The PDK used here is ASAP7 with modified .lib files: the timing, capacitance and power values were changed, while the .lef, .gds and wire RC files are unchanged. All results below are for the modified .lib, and differ from what the original PDK gives.

`src/rtl/fetch_controller.sv`:
```
// Fetch-stage sequencer: owns the fetch PC, captures the two-instruction bundle
// into a one-entry output register toward decode, and handles redirect/fault.
module fetch_controller #(
    parameter int                    ADDR_WIDTH = 32,
    parameter int                    DATA_WIDTH = 32,
    parameter logic [ADDR_WIDTH-1:0] RESET_PC   = '0
) (
    input  logic                  clk,
    input  logic                  rst,
    input  logic                  start,
    output logic [ADDR_WIDTH-1:0] pc,
    input  logic [ADDR_WIDTH-1:0] fetch_addr_0,
    input  logic [ADDR_WIDTH-1:0] fetch_addr_1,
    input  logic [DATA_WIDTH-1:0] fetch_instr_0,
    input  logic [DATA_WIDTH-1:0] fetch_instr_1,
    input  logic [1:0]            fetch_valid,
    input  logic                  fetch_pred_taken_0,
    input  logic                  fetch_pred_taken_1,
    input  logic [ADDR_WIDTH-1:0] fetch_pred_target_0,
    input  logic [ADDR_WIDTH-1:0] fetch_pred_target_1,
    input  logic                  redirect_valid,
    input  logic [ADDR_WIDTH-1:0] redirect_pc,
    output logic                  out_valid,
    input  logic                  out_ready,
    output logic [ADDR_WIDTH-1:0] out_addr_0,
    output logic [ADDR_WIDTH-1:0] out_addr_1,
    output logic [DATA_WIDTH-1:0] out_instr_0,
    output logic [DATA_WIDTH-1:0] out_instr_1,
    output logic [1:0]            out_instr_valid,
    output logic                  out_pred_taken_0,
    output logic                  out_pred_taken_1,
    output logic [ADDR_WIDTH-1:0] out_pred_target_0,
    output logic [ADDR_WIDTH-1:0] out_pred_target_1,
    output logic                  fetch_fault,
    output logic [31:0]           instr_count
);

    typedef enum logic [1:0] {
        IDLE,
        RUN,
        FLUSH
    } state_t;

    localparam logic [ADDR_WIDTH-1:0] INSTR_BYTES = ADDR_WIDTH'(4);

    state_t                  state;
    logic                    handshake;
    logic                    capture;
    logic [ADDR_WIDTH-1:0]   next_pc;
    logic [31:0]             delivered;

    assign handshake = out_valid && out_ready;
    assign capture   = (state == RUN) && fetch_valid[0] && (!out_valid || out_ready)
                       && !redirect_valid;
    assign delivered = {31'd0, out_instr_valid[0]} + {31'd0, out_instr_valid[1]};

    // A taken prediction in the youngest valid slot wins; otherwise fall through.
    always_comb begin
        next_pc = pc + INSTR_BYTES;
        if (fetch_valid[1] && fetch_pred_taken_1)
            next_pc = fetch_pred_target_1;
        else if (fetch_valid[1])
            next_pc = fetch_addr_1 + INSTR_BYTES;
        else if (fetch_pred_taken_0)
            next_pc = fetch_pred_target_0;
    end

    // NOTE: all state uses non-blocking assignments so every register samples
    // pre-edge values; the output data registers are reset too, so decode never
    // sees X on a bundle that was never captured.
    always_ff @(posedge clk or posedge rst) begin
        if (rst) begin
            state             <= IDLE;
            pc                <= RESET_PC;
            out_valid         <= 1'b0;
            out_addr_0        <= '0;
            out_addr_1        <= '0;
            out_instr_0       <= '0;
            out_instr_1       <= '0;
            out_instr_valid   <= '0;
            out_pred_taken_0  <= 1'b0;
            out_pred_taken_1  <= 1'b0;
            out_pred_target_0 <= '0;
            out_pred_target_1 <= '0;
            fetch_fault       <= 1'b0;
            instr_count       <= '0;
        end else begin
            // Counts even when a redirect discards the bundle in the same cycle.
            if (handshake)
                instr_count <= instr_count + delivered;

            case (state)
                IDLE: begin
                    if (redirect_valid)
                        pc <= redirect_pc;
                    if (start)
                        state <= RUN;
                end
                RUN, FLUSH: begin
                    if (redirect_valid) begin
                        pc          <= redirect_pc;
                        out_valid   <= 1'b0;
                        fetch_fault <= 1'b0;
                        state       <= FLUSH;
                    end else if (state == FLUSH) begin
                        // One idle cycle lets a BTB write from the redirect land.
                        state <= RUN;
                    end else begin
                        if (capture) begin
                            out_valid         <= 1'b1;
                            out_addr_0        <= fetch_addr_0;
                            out_addr_1        <= fetch_addr_1;
                            out_instr_0       <= fetch_instr_0;
                            out_instr_1       <= fetch_instr_1;
                            out_instr_valid   <= fetch_valid;
                            out_pred_taken_0  <= fetch_pred_taken_0;
                            out_pred_taken_1  <= fetch_pred_taken_1;
                            out_pred_target_0 <= fetch_pred_target_0;
                            out_pred_target_1 <= fetch_pred_target_1;
                            pc                <= next_pc;
                        end else if (handshake) begin
                            out_valid <= 1'b0;
                        end
                        if (fetch_valid == 2'b00)
                            fetch_fault <= 1'b1;
                    end
                end
                default: state <= IDLE;
            endcase
        end
    end

endmodule

```
`config.mk`:
```
export PLATFORM = asap7
export DESIGN_NAME = fetch_controller
export DESIGN_NICKNAME = d
export VERILOG_FILES = /design/src/rtl/fetch_controller.sv
export SDC_FILE = /design/constraint.sdc
export NUM_CORES = 1
export LEC_CHECK = 0
export BUFFER_PORTS_ARGS = -buffer_cell BUFx2_ASAP7_75t_R
export CORE_ASPECT_RATIO = 0.7
export CORE_UTILIZATION = 58
export CORNER = TC
export CTS_BUF_LIST = BUFx8_ASAP7_75t_R
export DETAILED_ROUTE_END_ITERATION = 10
export GPL_TIMING_DRIVEN = 0
export PLACE_DENSITY = 0.95
export SLEW_MARGIN = 30
export SYNTH_ARGS = -nofsm -noshare
export SYNTH_HDL_FRONTEND = slang
export SYNTH_SLANG_ARGS = --single-unit
export TC_NLDM_LIB_FILES = /design/modified/asap7sc7p5t_AO_RVT_TT_nldm_211120.lib /design/modified/asap7sc7p5t_INVBUF_RVT_TT_nldm_220122.lib /design/modified/asap7sc7p5t_OA_RVT_TT_nldm_211120.lib /design/modified/asap7sc7p5t_SIMPLE_RVT_TT_nldm_211120.lib /design/modified/asap7sc7p5t_SEQ_RVT_TT_nldm_220123.lib
```
`constraint.sdc`:
```
# times in ps, capacitances in fF
create_clock -name clk -period 4780 [get_ports clk]
set_input_delay 478 -clock clk [delete_from_list [all_inputs] [get_ports clk]]
set_output_delay 478 -clock clk [all_outputs]
set_load 2 [all_outputs]
```
`asap7_excerpts/config.mk`:
```
# Some lines of asap7/config.mk
# The design's config.mk overrides what is set with ?=.
export DONT_USE_CELLS          = *x1p*_ASAP7* *xp*_ASAP7*
export DONT_USE_CELLS          += SDF* ICG*
export IO_PLACER_H             ?= M4
export IO_PLACER_V             ?= M5
export MIN_ROUTING_LAYER       ?= M2
export MIN_CLK_ROUTING_LAYER   ?= M4
export MAX_ROUTING_LAYER       ?= M7
```
`asap7_excerpts/tech.lef`:
```
# Some lines of asap7/lef/asap7_tech_1x_201209.lef
LAYER M2
  TYPE ROUTING ;
  DIRECTION HORIZONTAL ;
  WIDTH 0.018 ;
  PITCH 0.045 0.036 ;
END M2
LAYER M3
  TYPE ROUTING ;
  DIRECTION VERTICAL ;
  PITCH 0.036 ;
  WIDTH 0.018 ;
END M3
LAYER M4
  TYPE ROUTING ;
  DIRECTION HORIZONTAL ;
  PITCH 0.048 ;
  WIDTH 0.024 ;
END M4
LAYER M5
  TYPE ROUTING ;
  DIRECTION VERTICAL ;
  PITCH 0.048 ;
  WIDTH 0.024 ;
END M5
LAYER M6
  TYPE ROUTING ;
  DIRECTION HORIZONTAL ;
  PITCH 0.064 ;
  WIDTH 0.032 ;
END M6
LAYER M7
  TYPE ROUTING ;
  DIRECTION VERTICAL ;
  PITCH 0.064 ;
  WIDTH 0.032 ;
  TYPE ROUTING ;
  DIRECTION VERTICAL ;
END M7
# Some lines of asap7/lef/asap7sc7p5t_28_R_1x_220121a.lef
SITE asap7sc7p5t
  CLASS CORE ;
  SIZE 0.054 BY 0.270 ;
END asap7sc7p5t
```
`asap7_excerpts/setRC.tcl`:
```
# Some lines of asap7/setRC.tcl
# Resistance in kohm and capacitance in fF, per um of wire. Final timing uses extracted values instead.
set_layer_rc -layer M2 -resistance 4.62311E-02 -capacitance 1.84542E-01
set_layer_rc -layer M3 -resistance 3.63251E-02 -capacitance 1.53955E-01
set_layer_rc -layer M4 -resistance 2.03083E-02 -capacitance 1.89434E-01
set_layer_rc -layer M5 -resistance 1.93005E-02 -capacitance 1.71593E-01
set_layer_rc -layer M6 -resistance 1.18619E-02 -capacitance 1.76146E-01
set_layer_rc -layer M7 -resistance 1.25311E-02 -capacitance 1.47030E-01
set_wire_rc -signal -resistance 3.23151E-02 -capacitance 1.73323E-01
set_wire_rc -clock -resistance 5.13971E-02 -capacitance 1.44549E-01
```
`asap7_excerpts/modified/cells.lib`:
```
/* modified .lib: these are not the original PDK's values */
/* An excerpt, not the whole library; the values are the modified ones that the flow read. It holds,
   for a selection of cell families, the type with the most instances after synthesis. It also
   covers part of the worst setup path after layout. Delay tables are given for some arcs of that
   path, cut to the rows and columns near its slews and loads. Where several tables fit an arc's
   edges, the slowest sets its delay; tables that set no delay on this path are left out. Further
   tables are examples, with their first few index points only. Units and nominal conditions, the
   same in each file, are given once. Everything else is left out. */
/* /design/modified/asap7sc7p5t_AO_RVT_TT_nldm_211120.lib (modified) */
library (asap7sc7p5t_AO_RVT_TT_nldm_211120) {
  delay_model : table_lookup;
  capacitive_load_unit (1,ff);
  leakage_power_unit : "1pW";
  time_unit : "1ps";
  voltage_unit : "1V";
  nom_voltage : 0.7;
  lu_table_template (delay_template_7x7_x1) {
    variable_1 : input_net_transition;
    variable_2 : total_output_net_capacitance;
  }
  cell (AO21x1_ASAP7_75t_R) {
    area : 0.08748;
    leakage_power () {
      value : 95.8531;
    }
    pin (Y) {
      direction : output;
      function : "(A1 * A2) + (B)";
      timing () {
        related_pin : "A1";
        timing_sense : positive_unate;
        timing_type : combinational;
        cell_rise (delay_template_7x7_x1) {
          index_1 ("5, 10, 20");
          index_2 ("0.72, 1.44");
          values ( \
            "15.3139, 18.3197", \
            "16.3315, 19.3358", \
            "18.2006, 21.2081" \
          );
        }
      }
    }
    pin (A1) {
      direction : input;
      capacitance : 0.617188;
    }
    pin (A2) {
      direction : input;
      capacitance : 0.632722;
    }
    pin (B) {
      direction : input;
      capacitance : 0.633518;
    }
  }
}
/* /design/modified/asap7sc7p5t_INVBUF_RVT_TT_nldm_220122.lib (modified) */
library (asap7sc7p5t_INVBUF_RVT_TT_nldm_211120) {
  lu_table_template (delay_template_7x7_x1) {
    variable_1 : input_net_transition;
    variable_2 : total_output_net_capacitance;
  }
  cell (BUFx2_ASAP7_75t_R) {
    area : 0.0729;
    leakage_power () {
      value : 91.4054;
    }
    pin (Y) {
      direction : output;
      function : "A";
      timing () {
        related_pin : "A";
        timing_sense : positive_unate;
        timing_type : combinational;
        cell_rise (delay_template_7x7_x1) {
          index_1 ("5, 10, 20");
          index_2 ("2.88, 5.76");
          values ( \
            "22.3392, 28.9302", \
            "24.2234, 30.9352", \
            "27.8114, 34.3733" \
          );
        }
      }
    }
    pin (A) {
      direction : input;
      capacitance : 0.715934;
    }
  }
  cell (INVx1_ASAP7_75t_R) {
    area : 0.04374;
    leakage_power () {
      value : 41.4386;
    }
    pin (Y) {
      direction : output;
      function : "!A";
      timing () {
        related_pin : "A";
        timing_sense : negative_unate;
        timing_type : combinational;
        cell_fall (delay_template_7x7_x1) {
          index_1 ("20, 40");
          index_2 ("1.44, 2.88");
          values ( \
            "18.5903, 25.5784", \
            "24.7734, 34.1706" \
          );
        }
      }
    }
    pin (A) {
      direction : input;
      capacitance : 0.824504;
    }
  }
}
/* /design/modified/asap7sc7p5t_OA_RVT_TT_nldm_211120.lib (modified) */
library (asap7sc7p5t_OA_RVT_TT_nldm_211120) {
  lu_table_template (delay_template_7x7_x1) {
    variable_1 : input_net_transition;
    variable_2 : total_output_net_capacitance;
  }
  power_lut_template (power_template_7x7_x1) {
    variable_1 : input_transition_time;
    variable_2 : total_output_net_capacitance;
  }
  cell (OA21x2_ASAP7_75t_R) {
    area : 0.10206;
    leakage_power () {
      value : 85.3546;
    }
    pin (Y) {
      direction : output;
      function : "(A1 * B) + (A2 * B)";
      timing () {
        related_pin : "A1";
        timing_sense : positive_unate;
        timing_type : combinational;
        cell_rise (delay_template_7x7_x1) {
          index_1 ("5, 10");
          index_2 ("1.44, 2.88");
          values ( \
            "19.3521, 22.7357", \
            "20.7475, 24.1287" \
          );
        }
      }
      internal_power () {
        related_pin : "B";
        when : "(!A1 * A2)";
        rise_power (power_template_7x7_x1) {
          index_1 ("5, 10");
          index_2 ("1.44, 2.88");
          values ( \
            "0.121859, 0.127747", \
            "0.119261, 0.124972" \
          );
        }
      }
    }
    pin (A1) {
      direction : input;
      capacitance : 0.637887;
    }
    pin (A2) {
      direction : input;
      capacitance : 0.672625;
    }
    pin (B) {
      direction : input;
      capacitance : 0.658552;
    }
  }
}
/* /design/modified/asap7sc7p5t_SIMPLE_RVT_TT_nldm_211120.lib (modified) */
library (asap7sc7p5t_SIMPLE_RVT_TT_nldm_211120) {
  lu_table_template (delay_template_7x7_x1) {
    variable_1 : input_net_transition;
    variable_2 : total_output_net_capacitance;
  }
  power_lut_template (power_template_7x7_x1) {
    variable_1 : input_transition_time;
    variable_2 : total_output_net_capacitance;
  }
  cell (AND3x1_ASAP7_75t_R) {
    area : 0.08748;
    leakage_power () {
      value : 42.3192;
    }
    pin (Y) {
      direction : output;
      function : "(A * B * C)";
      timing () {
        related_pin : "A";
        timing_sense : positive_unate;
        timing_type : combinational;
        cell_rise (delay_template_7x7_x1) {
          index_1 ("5, 10, 20");
          index_2 ("0.72, 1.44");
          values ( \
            "23.4364, 27.4836", \
            "24.8229, 28.9207", \
            "27.8897, 31.8696" \
          );
        }
      }
    }
    pin (A) {
      direction : input;
      capacitance : 0.84335;
    }
    pin (B) {
      direction : input;
      capacitance : 0.790811;
    }
    pin (C) {
      direction : input;
      capacitance : 0.789775;
    }
  }
  cell (FAx1_ASAP7_75t_R) {
    area : 0.20412;
    leakage_power () {
      value : 82.7537;
    }
    pin (CON) {
      direction : output;
      function : "(!A * !B) + (!A * !CI) + (!B * !CI)";
      timing () {
        related_pin : "A";
        timing_sense : negative_unate;
        timing_type : combinational;
        cell_rise (delay_template_7x7_x1) {
          index_1 ("5, 10");
          index_2 ("0.72, 1.44");
          values ( \
            "24.2866, 31.411", \
            "26.3096, 33.502" \
          );
        }
      }
    }
    pin (SN) {
      direction : output;
      function : "(A * B * !CI) + (A * !B * CI) + (!A * B * CI) + (!A * !B * !CI)";
    }
    pin (A) {
      direction : input;
      capacitance : 2.15581;
    }
    pin (B) {
      direction : input;
      capacitance : 2.35612;
    }
    pin (CI) {
      direction : input;
      capacitance : 1.76346;
    }
  }
  cell (NAND2x1_ASAP7_75t_R) {
    area : 0.08748;
    leakage_power () {
      value : 37.4066;
    }
    pin (Y) {
      direction : output;
      function : "(!A) + (!B)";
      timing () {
        related_pin : "A";
        timing_sense : negative_unate;
        timing_type : combinational;
        cell_rise (delay_template_7x7_x1) {
          index_1 ("5, 10, 20");
          index_2 ("0.72, 1.44");
          values ( \
            "10.6884, 13.7415", \
            "12.4553, 15.6086", \
            "16.2232, 19.3171" \
          );
        }
      }
    }
    pin (A) {
      direction : input;
      capacitance : 1.04959;
    }
    pin (B) {
      direction : input;
      capacitance : 1.04975;
    }
  }
  cell (NOR2x1_ASAP7_75t_R) {
    area : 0.08748;
    leakage_power () {
      value : 45.9552;
    }
    pin (Y) {
      direction : output;
      function : "(!A * !B)";
      timing () {
        related_pin : "A";
        timing_sense : negative_unate;
        timing_type : combinational;
        cell_rise (delay_template_7x7_x1) {
          index_1 ("5, 10");
          index_2 ("0.72, 1.44, 2.88");
          values ( \
            "9.11622, 11.872, 17.301", \
            "10.5931, 13.3707, 18.8279" \
          );
        }
      }
    }
    pin (A) {
      direction : input;
      capacitance : 1.31178;
    }
    pin (B) {
      direction : input;
      capacitance : 1.33251;
    }
  }
  cell (OR2x2_ASAP7_75t_R) {
    area : 0.08748;
    leakage_power () {
      value : 120.149;
    }
    pin (Y) {
      direction : output;
      function : "(A) + (B)";
      internal_power () {
        related_pin : "B";
        rise_power (power_template_7x7_x1) {
          index_1 ("5, 10, 20");
          index_2 ("1.44, 2.88, 5.76");
          values ( \
            "0.10273, 0.107969, 0.112856", \
            "0.100396, 0.105595, 0.110677", \
            "0.0953772, 0.0990924, 0.102901" \
          );
        }
      }
    }
    pin (A) {
      direction : input;
      capacitance : 0.562456;
    }
    pin (B) {
      direction : input;
      capacitance : 0.578048;
    }
  }
  cell (OR5x1_ASAP7_75t_R) {
    area : 0.11664;
    pin (Y) {
      direction : output;
      function : "(A) + (B) + (C) + (D) + (E)";
      timing () {
        related_pin : "A";
        timing_sense : positive_unate;
        timing_type : combinational;
        cell_fall (delay_template_7x7_x1) {
          index_1 ("10, 20, 40");
          index_2 ("0.72, 1.44");
          values ( \
            "64.6637, 72.4669", \
            "68.2259, 76.0402", \
            "77.5109, 85.0328" \
          );
        }
      }
      timing () {
        related_pin : "D";
        timing_sense : positive_unate;
        timing_type : combinational;
        cell_fall (delay_template_7x7_x1) {
          index_1 ("10, 20, 40");
          index_2 ("0.72, 1.44");
          values ( \
            "78.8205, 86.6357", \
            "82.2965, 90.0809", \
            "88.4013, 96.2084" \
          );
        }
      }
    }
    pin (A) {
      direction : input;
      capacitance : 0.573494;
    }
    pin (B) {
      direction : input;
      capacitance : 0.52133;
    }
    pin (C) {
      direction : input;
      capacitance : 0.519487;
    }
    pin (D) {
      direction : input;
      capacitance : 0.520186;
    }
    pin (E) {
      direction : input;
      capacitance : 0.561598;
    }
  }
  cell (TIEHIx1_ASAP7_75t_R) {
    area : 0.04374;
    leakage_power () {
      value : 0.429648;
    }
    pin (H) {
      direction : output;
      function : "1";
    }
  }
  cell (XNOR2x1_ASAP7_75t_R) {
    area : 0.17496;
    pin (Y) {
      direction : output;
      function : "(A * B) + (!A * !B)";
      timing () {
        related_pin : "B";
        timing_sense : negative_unate;
        timing_type : combinational;
        when : "!A";
        cell_rise (delay_template_7x7_x1) {
          index_1 ("40, 80");
          index_2 ("0.72, 1.44");
          values ( \
            "24.9148, 30.1861", \
            "32.1577, 38.7595" \
          );
        }
      }
    }
    pin (A) {
      direction : input;
      capacitance : 1.62593;
    }
    pin (B) {
      direction : input;
      capacitance : 1.62249;
    }
  }
  cell (XNOR2x2_ASAP7_75t_R) {
    area : 0.16038;
    leakage_power () {
      value : 191.595;
    }
    pin (Y) {
      direction : output;
      function : "(A * B) + (!A * !B)";
    }
    pin (A) {
      direction : input;
      capacitance : 1.04074;
    }
    pin (B) {
      direction : input;
      capacitance : 1.00617;
    }
  }
}
/* /design/modified/asap7sc7p5t_SEQ_RVT_TT_nldm_220123.lib (modified) */
library (asap7sc7p5t_SEQ_RVT_TT_nldm_220123) {
  lu_table_template (delay_template_7x7) {
    variable_1 : input_net_transition;
    variable_2 : total_output_net_capacitance;
  }
  power_lut_template (passive_power_template_7x1) {
    variable_1 : input_transition_time;
  }
  cell (DFFASRHQNx1_ASAP7_75t_R) {
    area : 0.37908;
    leakage_power () {
      value : 158.705;
    }
    pin (QN) {
      direction : output;
      function : "IQN";
      timing () {
        related_pin : "CLK";
        timing_sense : non_unate;
        timing_type : rising_edge;
        cell_rise (delay_template_7x7) {
          index_1 ("5, 10, 20");
          index_2 ("0.72, 1.44, 2.88");
          values ( \
            "63.0818, 69.4613, 79.952", \
            "65.2032, 71.5806, 82.0784", \
            "69.3303, 75.729, 86.2155" \
          );
        }
      }
    }
    pin (CLK) {
      direction : input;
      capacitance : 0.68972;
      internal_power () {
        when : "(!D * !RESETN * !SETN * !QN)";
        rise_power (passive_power_template_7x1) {
          index_1 ("5, 10");
          values ( \
            "0.296386, 0.29316" \
          );
        }
      }
    }
    pin (D) {
      direction : input;
      capacitance : 0.836902;
    }
    pin (RESETN) {
      direction : input;
      capacitance : 1.10229;
    }
    pin (SETN) {
      direction : input;
      capacitance : 1.60838;
    }
    ff (IQN,IQNN) {
      clear : "!SETN";
      clocked_on : "CLK";
      next_state : "!D";
      preset : "!RESETN";
    }
  }
}
```
# results with the modified .lib
# Yosys cells after proc, flatten, opt, wreduce, memory -nomap -nowiden

Index checks and enable logic that the tools add are counted.

Register bits after elaboration: 264
Output and inout bits: 262
Logic and storage cells: 66
Input port bits: 233

Mux-type cells: 19
Bitwise operators: 2
Reductions and logical operators: 19
Add/subtract/negate cells: 4
Equality and inequality tests: 8

Operators with widths:

| cell                                           | count |
|---|---|
| 2-to-1 mux 32 bit                              | 7 |
| adder 32 x 3 -> 32 bit (second input constant) | 2 |
| case mux 32 bit (2 select lines)               | 1 |
| adder 32 x 2 -> 32 bit                         | 1 |
| != test 3 bit (second input constant)          | 3 |
| AND reduction 4 bit                            | 2 |
| 2-to-1 mux 1 bit                               | 7 |
| 2-to-1 mux 2 bit                               | 3 |
| != test 2 bit (second input constant)          | 3 |
| AND reduction 3 bit                            | 2 |
| logical AND 1 bit                              | 5 |
| zero test 2 bit                                | 2 |
| case mux 2 bit (2 select lines)                | 1 |
| nonzero test 2 bit                             | 2 |
| nonzero test 3 bit                             | 1 |
| adder 1 x 1 -> 2 bit                           | 1 |
| == test 2 x 1 -> 1 bit (second input constant) | 1 |
| == test 2 bit (second input constant)          | 1 |
| zero test 1 bit                                | 2 |
| NOT 1 bit                                      | 2 |
| AND reduction 2 bit                            | 1 |
| OR reduction 2 bit                             | 1 |
| logical OR 1 bit                               | 1 |

# Depth between registers and ports, before layout

Depth in word-level cells: 8
Mapped depth: 9
Gate-level depth less buffers: 7

# Worst setup path after synthesis

No wires, ideal clock.

Path type: input-to-reg
Start point: input out_ready
End point: register instr_count[31]
Setup slack: 3830.1 ps
Setup time: 30.1 ps
Required time: 4749.9 ps
Cell stages on the path: 8
Buffers on the path: 2
Arrival: 919.8 ps
Path through: INVx1 -> OR5x1 -> BUFx3 -> OR5x1 -> BUFx3 -> OR4x2 -> OR4x1 -> XNOR2x1

Longest elaborated chain between the ends: 1

Ends and longest elaborated chain:

| element              | RTL line | source |
|---|---|---|
| start, declared      | 24       | `input logic out_ready,` |
| logical AND 1 bit    | 52       | `assign handshake = out_valid && out_ready;` |
| end signal, assigned | 90       | `instr_count <= instr_count + delivered;` |
| end, declared        | 35       | `output logic [31:0] instr_count` |

Every way passes these cells.
A chain may end at the register's enable or synchronous reset.

# Final worst setup path

Ends and elaborated chain as after synthesis.

# Cells and area after synthesis, for the excerpt's cell types

Instances and area:

| library cell                  | count | area (sq um) |
|---|---|---|
| INVx1                         | 278   | 12.160 |
| DFFASRHQNx1                   | 264   | 100.077 |
| OA21x2                        | 229   | 23.372 |
| OR2x2                         | 210   | 18.371 |
| BUFx2                         | 77    | 5.613 |
| AO21x1                        | 46    | 4.024 |
| XNOR2x2                       | 44    | 7.057 |
| AND3x1                        | 34    | 2.974 |
| NAND2x1                       | 12    | 1.050 |
| NOR2x1                        | 8     | 0.700 |
| OR5x1                         | 5     | 0.583 |
| XNOR2x1                       | 2     | 0.350 |
| FAx1                          | 1     | 0.204 |
| TIEHIx1                       | 1     | 0.044 |
| types not in the excerpt (20) | 225   | 26.754 |
| all cells                     | 1436  | 203.333 |

# Slew, load and delay along the final worst setup path

With extracted wires. A load is pins plus wire; the timer also models wire resistance, so a delay can differ from the table's value at that load.

Path type: input-to-reg
Arrival at the input port: 478.0 ps

Arc by arc:

| library cell | timing arc | edges        | input wire delay (ps) | input transition (ps) | fanout | output load (fF) | cell delay (ps) |
|---|---|---|---|---|---|---|---|
| BUFx2        | A to Y     | rise to rise | 0.1                   | 0.2                   | 4      | 3.57             | 21.9 |
| INVx1        | A to Y     | rise to fall | 0.5                   | 21.9                  | 3      | 2.03             | 22.1 |
| OR5x1        | D to Y     | fall to fall | 0.1                   | 26.2                  | 1      | 0.92             | 86.3 |
| BUFx3        | A to Y     | fall to fall | 0.0                   | 31.1                  | 8      | 8.41             | 35.6 |
| OR5x1        | A to Y     | fall to fall | 4.3                   | 31.5                  | 1      | 1.09             | 77.4 |
| BUFx3        | A to Y     | fall to fall | 0.1                   | 32.4                  | 7      | 6.63             | 35.7 |
| OR4x2        | D to Y     | fall to fall | 0.7                   | 22.4                  | 6      | 6.01             | 105.4 |
| OR4x1        | D to Y     | fall to fall | 0.5                   | 59.4                  | 1      | 1.91             | 88.7 |
| XNOR2x1      | B to Y     | fall to rise | 0.2                   | 40.9                  | 1      | 1.20             | 28.6 |

Arrival: 986.3 ps
Required time: 4851.8 ps
Setup slack: 3865.4 ps

# results with the modified .lib
==> metrics.yaml <==
run_status:
  run_status: "completed"
drt:
  postRouteAntennaNets: 0
  initialDrtViolationCount: 461
  detail_route.vias_per_cell: 7.414
  drt_drc_violations_left: 0
  wl_per_cell_um: 2.669
  length_of_routed_wiring_on_m2_um: 1765
  m3_length_um: 2812
  drt_wl_total_um: 6331
  drt-pass1-iter-count: 4
  routed-via-count: 17590
  m4RoutedLength_um: 1336
floorplanning:
  floorplan.initialDensity_pct: 59.24
  core_area_um2: 343.2
  placement_rows: 57
  vertical_die_dimension_um: 17.67
  fp.dieArea_um2: 430.6
  fp.dieW_um: 24.38
  floorplan.io_pins: 495
placement:
  io_buffer_count: 492
  dp_cells: 2319
  gp_congestion: 0.6270
  post-place-ws_ps: 3768
  dp_hpwl_um: 5149
power:
  power_density_nw_per_um2: 1460
  combPwrFrac_pct: 49.6
  p_sw_uw: 155.9
  leakagePower_nw: 113.7
  sequentialPowerShare_pct: 36.4
  pwr-share-clk_pct: 14.0
  power.ir.vdd_worst_mv: 0.4620
  internal_power_uw: 229.6
  switching_share_pct: 40.42
layout:
  area_growth_from_synthesis_to_final_layout_pct: 29.92
  num_antenna_cells: 0
  storage_element_area_um2: 100.1
  layoutNonFillerInstCount: 2372
  fillerInstances: 1565
  final_nets: 2470
  drive_gt1_share_pct: 52.26
  multiInputGateArea_um2: 85.26
clocking:
  clock_sink_count: 264
  cts_buffer_depth: 3
  tritoncts.num_buffers: 29
  clock_latency_reported_for_the_late_side_of_the_worst_skew_pair_ps: 103
  holdBufCountCts: 0
  post_cts_setup_buffer_count: 0
  tritoncts: "done"
  cts_repair_resize_count: 0
  h-tree-depth: 1
  cts.root.buffer_cell: "BUFx8_ASAP7_75t_R"
  path_clk_slew_ps: 22
critical_path:
  beginning_of_the_critical_path: "out_ready"
  critical_path.reg2reg.startpoint: "out_instr_valid[1]"
  worst_path_dominant_cell_family: "simple AND/OR/NAND/NOR gates"
  delay_of_the_slowest_critical_path_stage_ps: 105
  ff_to_ff_path_depth: 9
  critical_path_required_ps: 4852
  path_cells: "BUFx2, INVx1, OR5x1, BUFx3, OR5x1, BUFx3, OR4x2, OR4x1, XNOR2x1"
  crit_slowest_cell: "OR4x2_ASAP7_75t_R"
  worst_setup_sp_type: "primary input"
  timing.critical_path.arrival_ps: 986
  cell_count_along_the_critical_path: 9
  crit-reg2reg-capture: "instr_count[31]"
  worst-r2r-setup-slack_ps: 4116
  critical_path_class: "primary input to flop"
  end_kind: "flop"
  worst-path-max-fanout: 8
  cp_endpoint: "instr_count[31]"
  timing.critical_path.buf_inv: 4
sta:
  final.period_utilization_pct: 19.13
  finalSetupTns_ps: 0
  fin_ws_ps: 3865
  timing.final.hold_violations: 0
  slew_worst_pin_ps: 110.9
  timing.final.crit_period_ps: 914.6
  timing.clock.skew_ps: 8.599
  timing.fmax_mhz: 1093
  finalSetupViolCount: 0
  slew_headroom_pct: 65.35
  grt_setup_unrepaired: "no"
  report.final.slew_viol_count: 0
yosys:
  yosys.area.top_type: "DFFASRHQNx1_ASAP7_75t_R"
  synth_area_leaders: "DFFASRHQNx1_ASAP7_75t_R 49%, OA21x2_ASAP7_75t_R 11%, OR2x2_ASAP7_75t_R 9.0%"
  flip_flop_and_latch_count_after_synthesis: 264
  synthesis.yosys.warnings: 1
  synth_seq_area_share_pct: 49.22
  synth_commonest_cells: "278 x INVx1_ASAP7_75t_R, 264 x DFFASRHQNx1_ASAP7_75t_R, 229 x OA21x2_ASAP7_75t_R"
  netlist_area_um2: 203.3
  postSynth.asyncResetShare_pct: 100.0
  synthesis.instances: 1436
  yosysUniqueCellTypes: 34
  synth_flop_type: "DFFASRHQNx1_ASAP7_75t_R"
  synth_top_cell_area_share_pct: 49.22
  post-synth-top-count-cell: "INVx1_ASAP7_75t_R"
  synth_area_per_cell_um2: 0.1416
run:
  drv.max_cap_violation_count: 0
global_routing:
  grt_max_degree: 24
  grt_remaining_overflow: 0
  via_count_of_the_first_global_routing_pass: 16010
  wire_length_of_the_first_global_routing_pass_um: 9091
  groute.usage.overall_pct: 17.23
hold_path:
  hold_class: "flop to flop"
[state kept, by name, summed over array words and instances (netlist names)]
register and cells:
out_pred_taken_0 1, out_addr_1 32, out_pred_target_0 32, out_valid 1
out_pred_taken_1 1, fetch_fault 1, out_instr_1 32, out_instr_valid 2
out_instr_0 32, pc 32, state 2, out_pred_target_1 32
instr_count 32, out_addr_0 32
[cell type report]
cell class	count	share of cell area [%]
clock inverters	24	0.5243
multi-input cells	814	32.28
repair buffers	506	14.96
flip-flops and latches	264	37.88
plain buffers	79	2.191
inverters	278	4.619
well taps	114	1.258
tie cells	264	4.371
clock buffers	29	1.921
[how the worst min path moves through the flow]
stage	startpoint	end	slack, ps	cells after the start
after detailed placement	fetch_fault	fetch_fault	77	1
after CTS	fetch_fault	fetch_fault	76	1
after global placement	fetch_fault	fetch_fault	75	1
after global routing	fetch_fault	fetch_fault	79	1
after floorplan	fetch_fault	fetch_fault	73	1
final	fetch_fault	fetch_fault	76	1
[power by group through the flow]
stage | Combinational [mW] | Sequential, mW | Clock [mW]
after floorplan | 0.129 | 0.143 | 0
after global placement | 0.184 | 0.144 | 0
after detailed placement | 0.189 | 0.142 | 0
after CTS | 0.190 | 0.140 | 0.0537
after global routing | 0.198 | 0.142 | 0.0557
final | 0.191 | 0.140 | 0.0539
[per-stage QoR]
step	power, mW	hold WS, ps	instance area [µm²]	utilization [%]
after floorplan	0.2717	73.09	214.8	-
after global placement	0.3285	75.18	254.0	74.01
after detailed placement	0.3311	77.12	257.7	75.09
after CTS	0.3838	76.38	264.2	76.97
after global routing	0.3950	78.56	264.2	76.97
final	0.3856	75.69	264.2	76.97
[layer usage]
layer	GRT usage (%)	part of all wire (%)	up-vias
M7	0	0	-
M6	0	0	0
M4	9.451	21	366
M5	5.877	6.6	0
M2	37.32	28	9172
M1	-	-	5991
M3	33.01	44	2057
[logic make-up after synthesis]
logic type / synth area share [%]
DFF: 49.22
other: 0.02151
buffers and inverters: 8.827
xor gates and xnor gates: 4.984
and+or+nand+nor: 16.73
AOI/OAI and AO/OA: 20.12
adders and majority gates: 0.1004
[layout by cell type (no fill, tap or decap), types with 4 or more instances in the layout]
master / netlist / routed
AO22x1_ASAP7_75t_R: 5 / 5
OAI21x1_ASAP7_75t_R: 18 / 18
OA21x2_ASAP7_75t_R: 229 / 229
AO222x2_ASAP7_75t_R: 4 / 4
AND4x1_ASAP7_75t_R: 15 / 15
XOR2x2_ASAP7_75t_R: 17 / 17
NAND2x1_ASAP7_75t_R: 12 / 12
AO32x1_ASAP7_75t_R: 11 / 11
OR5x1_ASAP7_75t_R: 5 / 5
INVx1_ASAP7_75t_R: 278 / 287
XNOR2x2_ASAP7_75t_R: 44 / 44
OR3x1_ASAP7_75t_R: 38 / 38
INVx2_ASAP7_75t_R: 0 / 7
AO221x1_ASAP7_75t_R: 31 / 31
AND3x1_ASAP7_75t_R: 34 / 34
OA211x2_ASAP7_75t_R: 16 / 16
BUFx12f_ASAP7_75t_R: 0 / 5
OA22x2_ASAP7_75t_R: 4 / 4
BUFx8_ASAP7_75t_R: 0 / 30
AND5x1_ASAP7_75t_R: 7 / 7
AND2x2_ASAP7_75t_R: 22 / 22
OR2x2_ASAP7_75t_R: 210 / 210
DFFASRHQNx1_ASAP7_75t_R: 264 / 264
OR4x1_ASAP7_75t_R: 21 / 21
BUFx2_ASAP7_75t_R: 77 / 569
AO21x1_ASAP7_75t_R: 46 / 46
BUFx16f_ASAP7_75t_R: 0 / 4
NOR2x1_ASAP7_75t_R: 8 / 8
INVx3_ASAP7_75t_R: 0 / 5
OA31x2_ASAP7_75t_R: 4 / 4
TIEHIx1_ASAP7_75t_R: 1 / 264
Note: power is estimated with default switching activity, not from simulation.
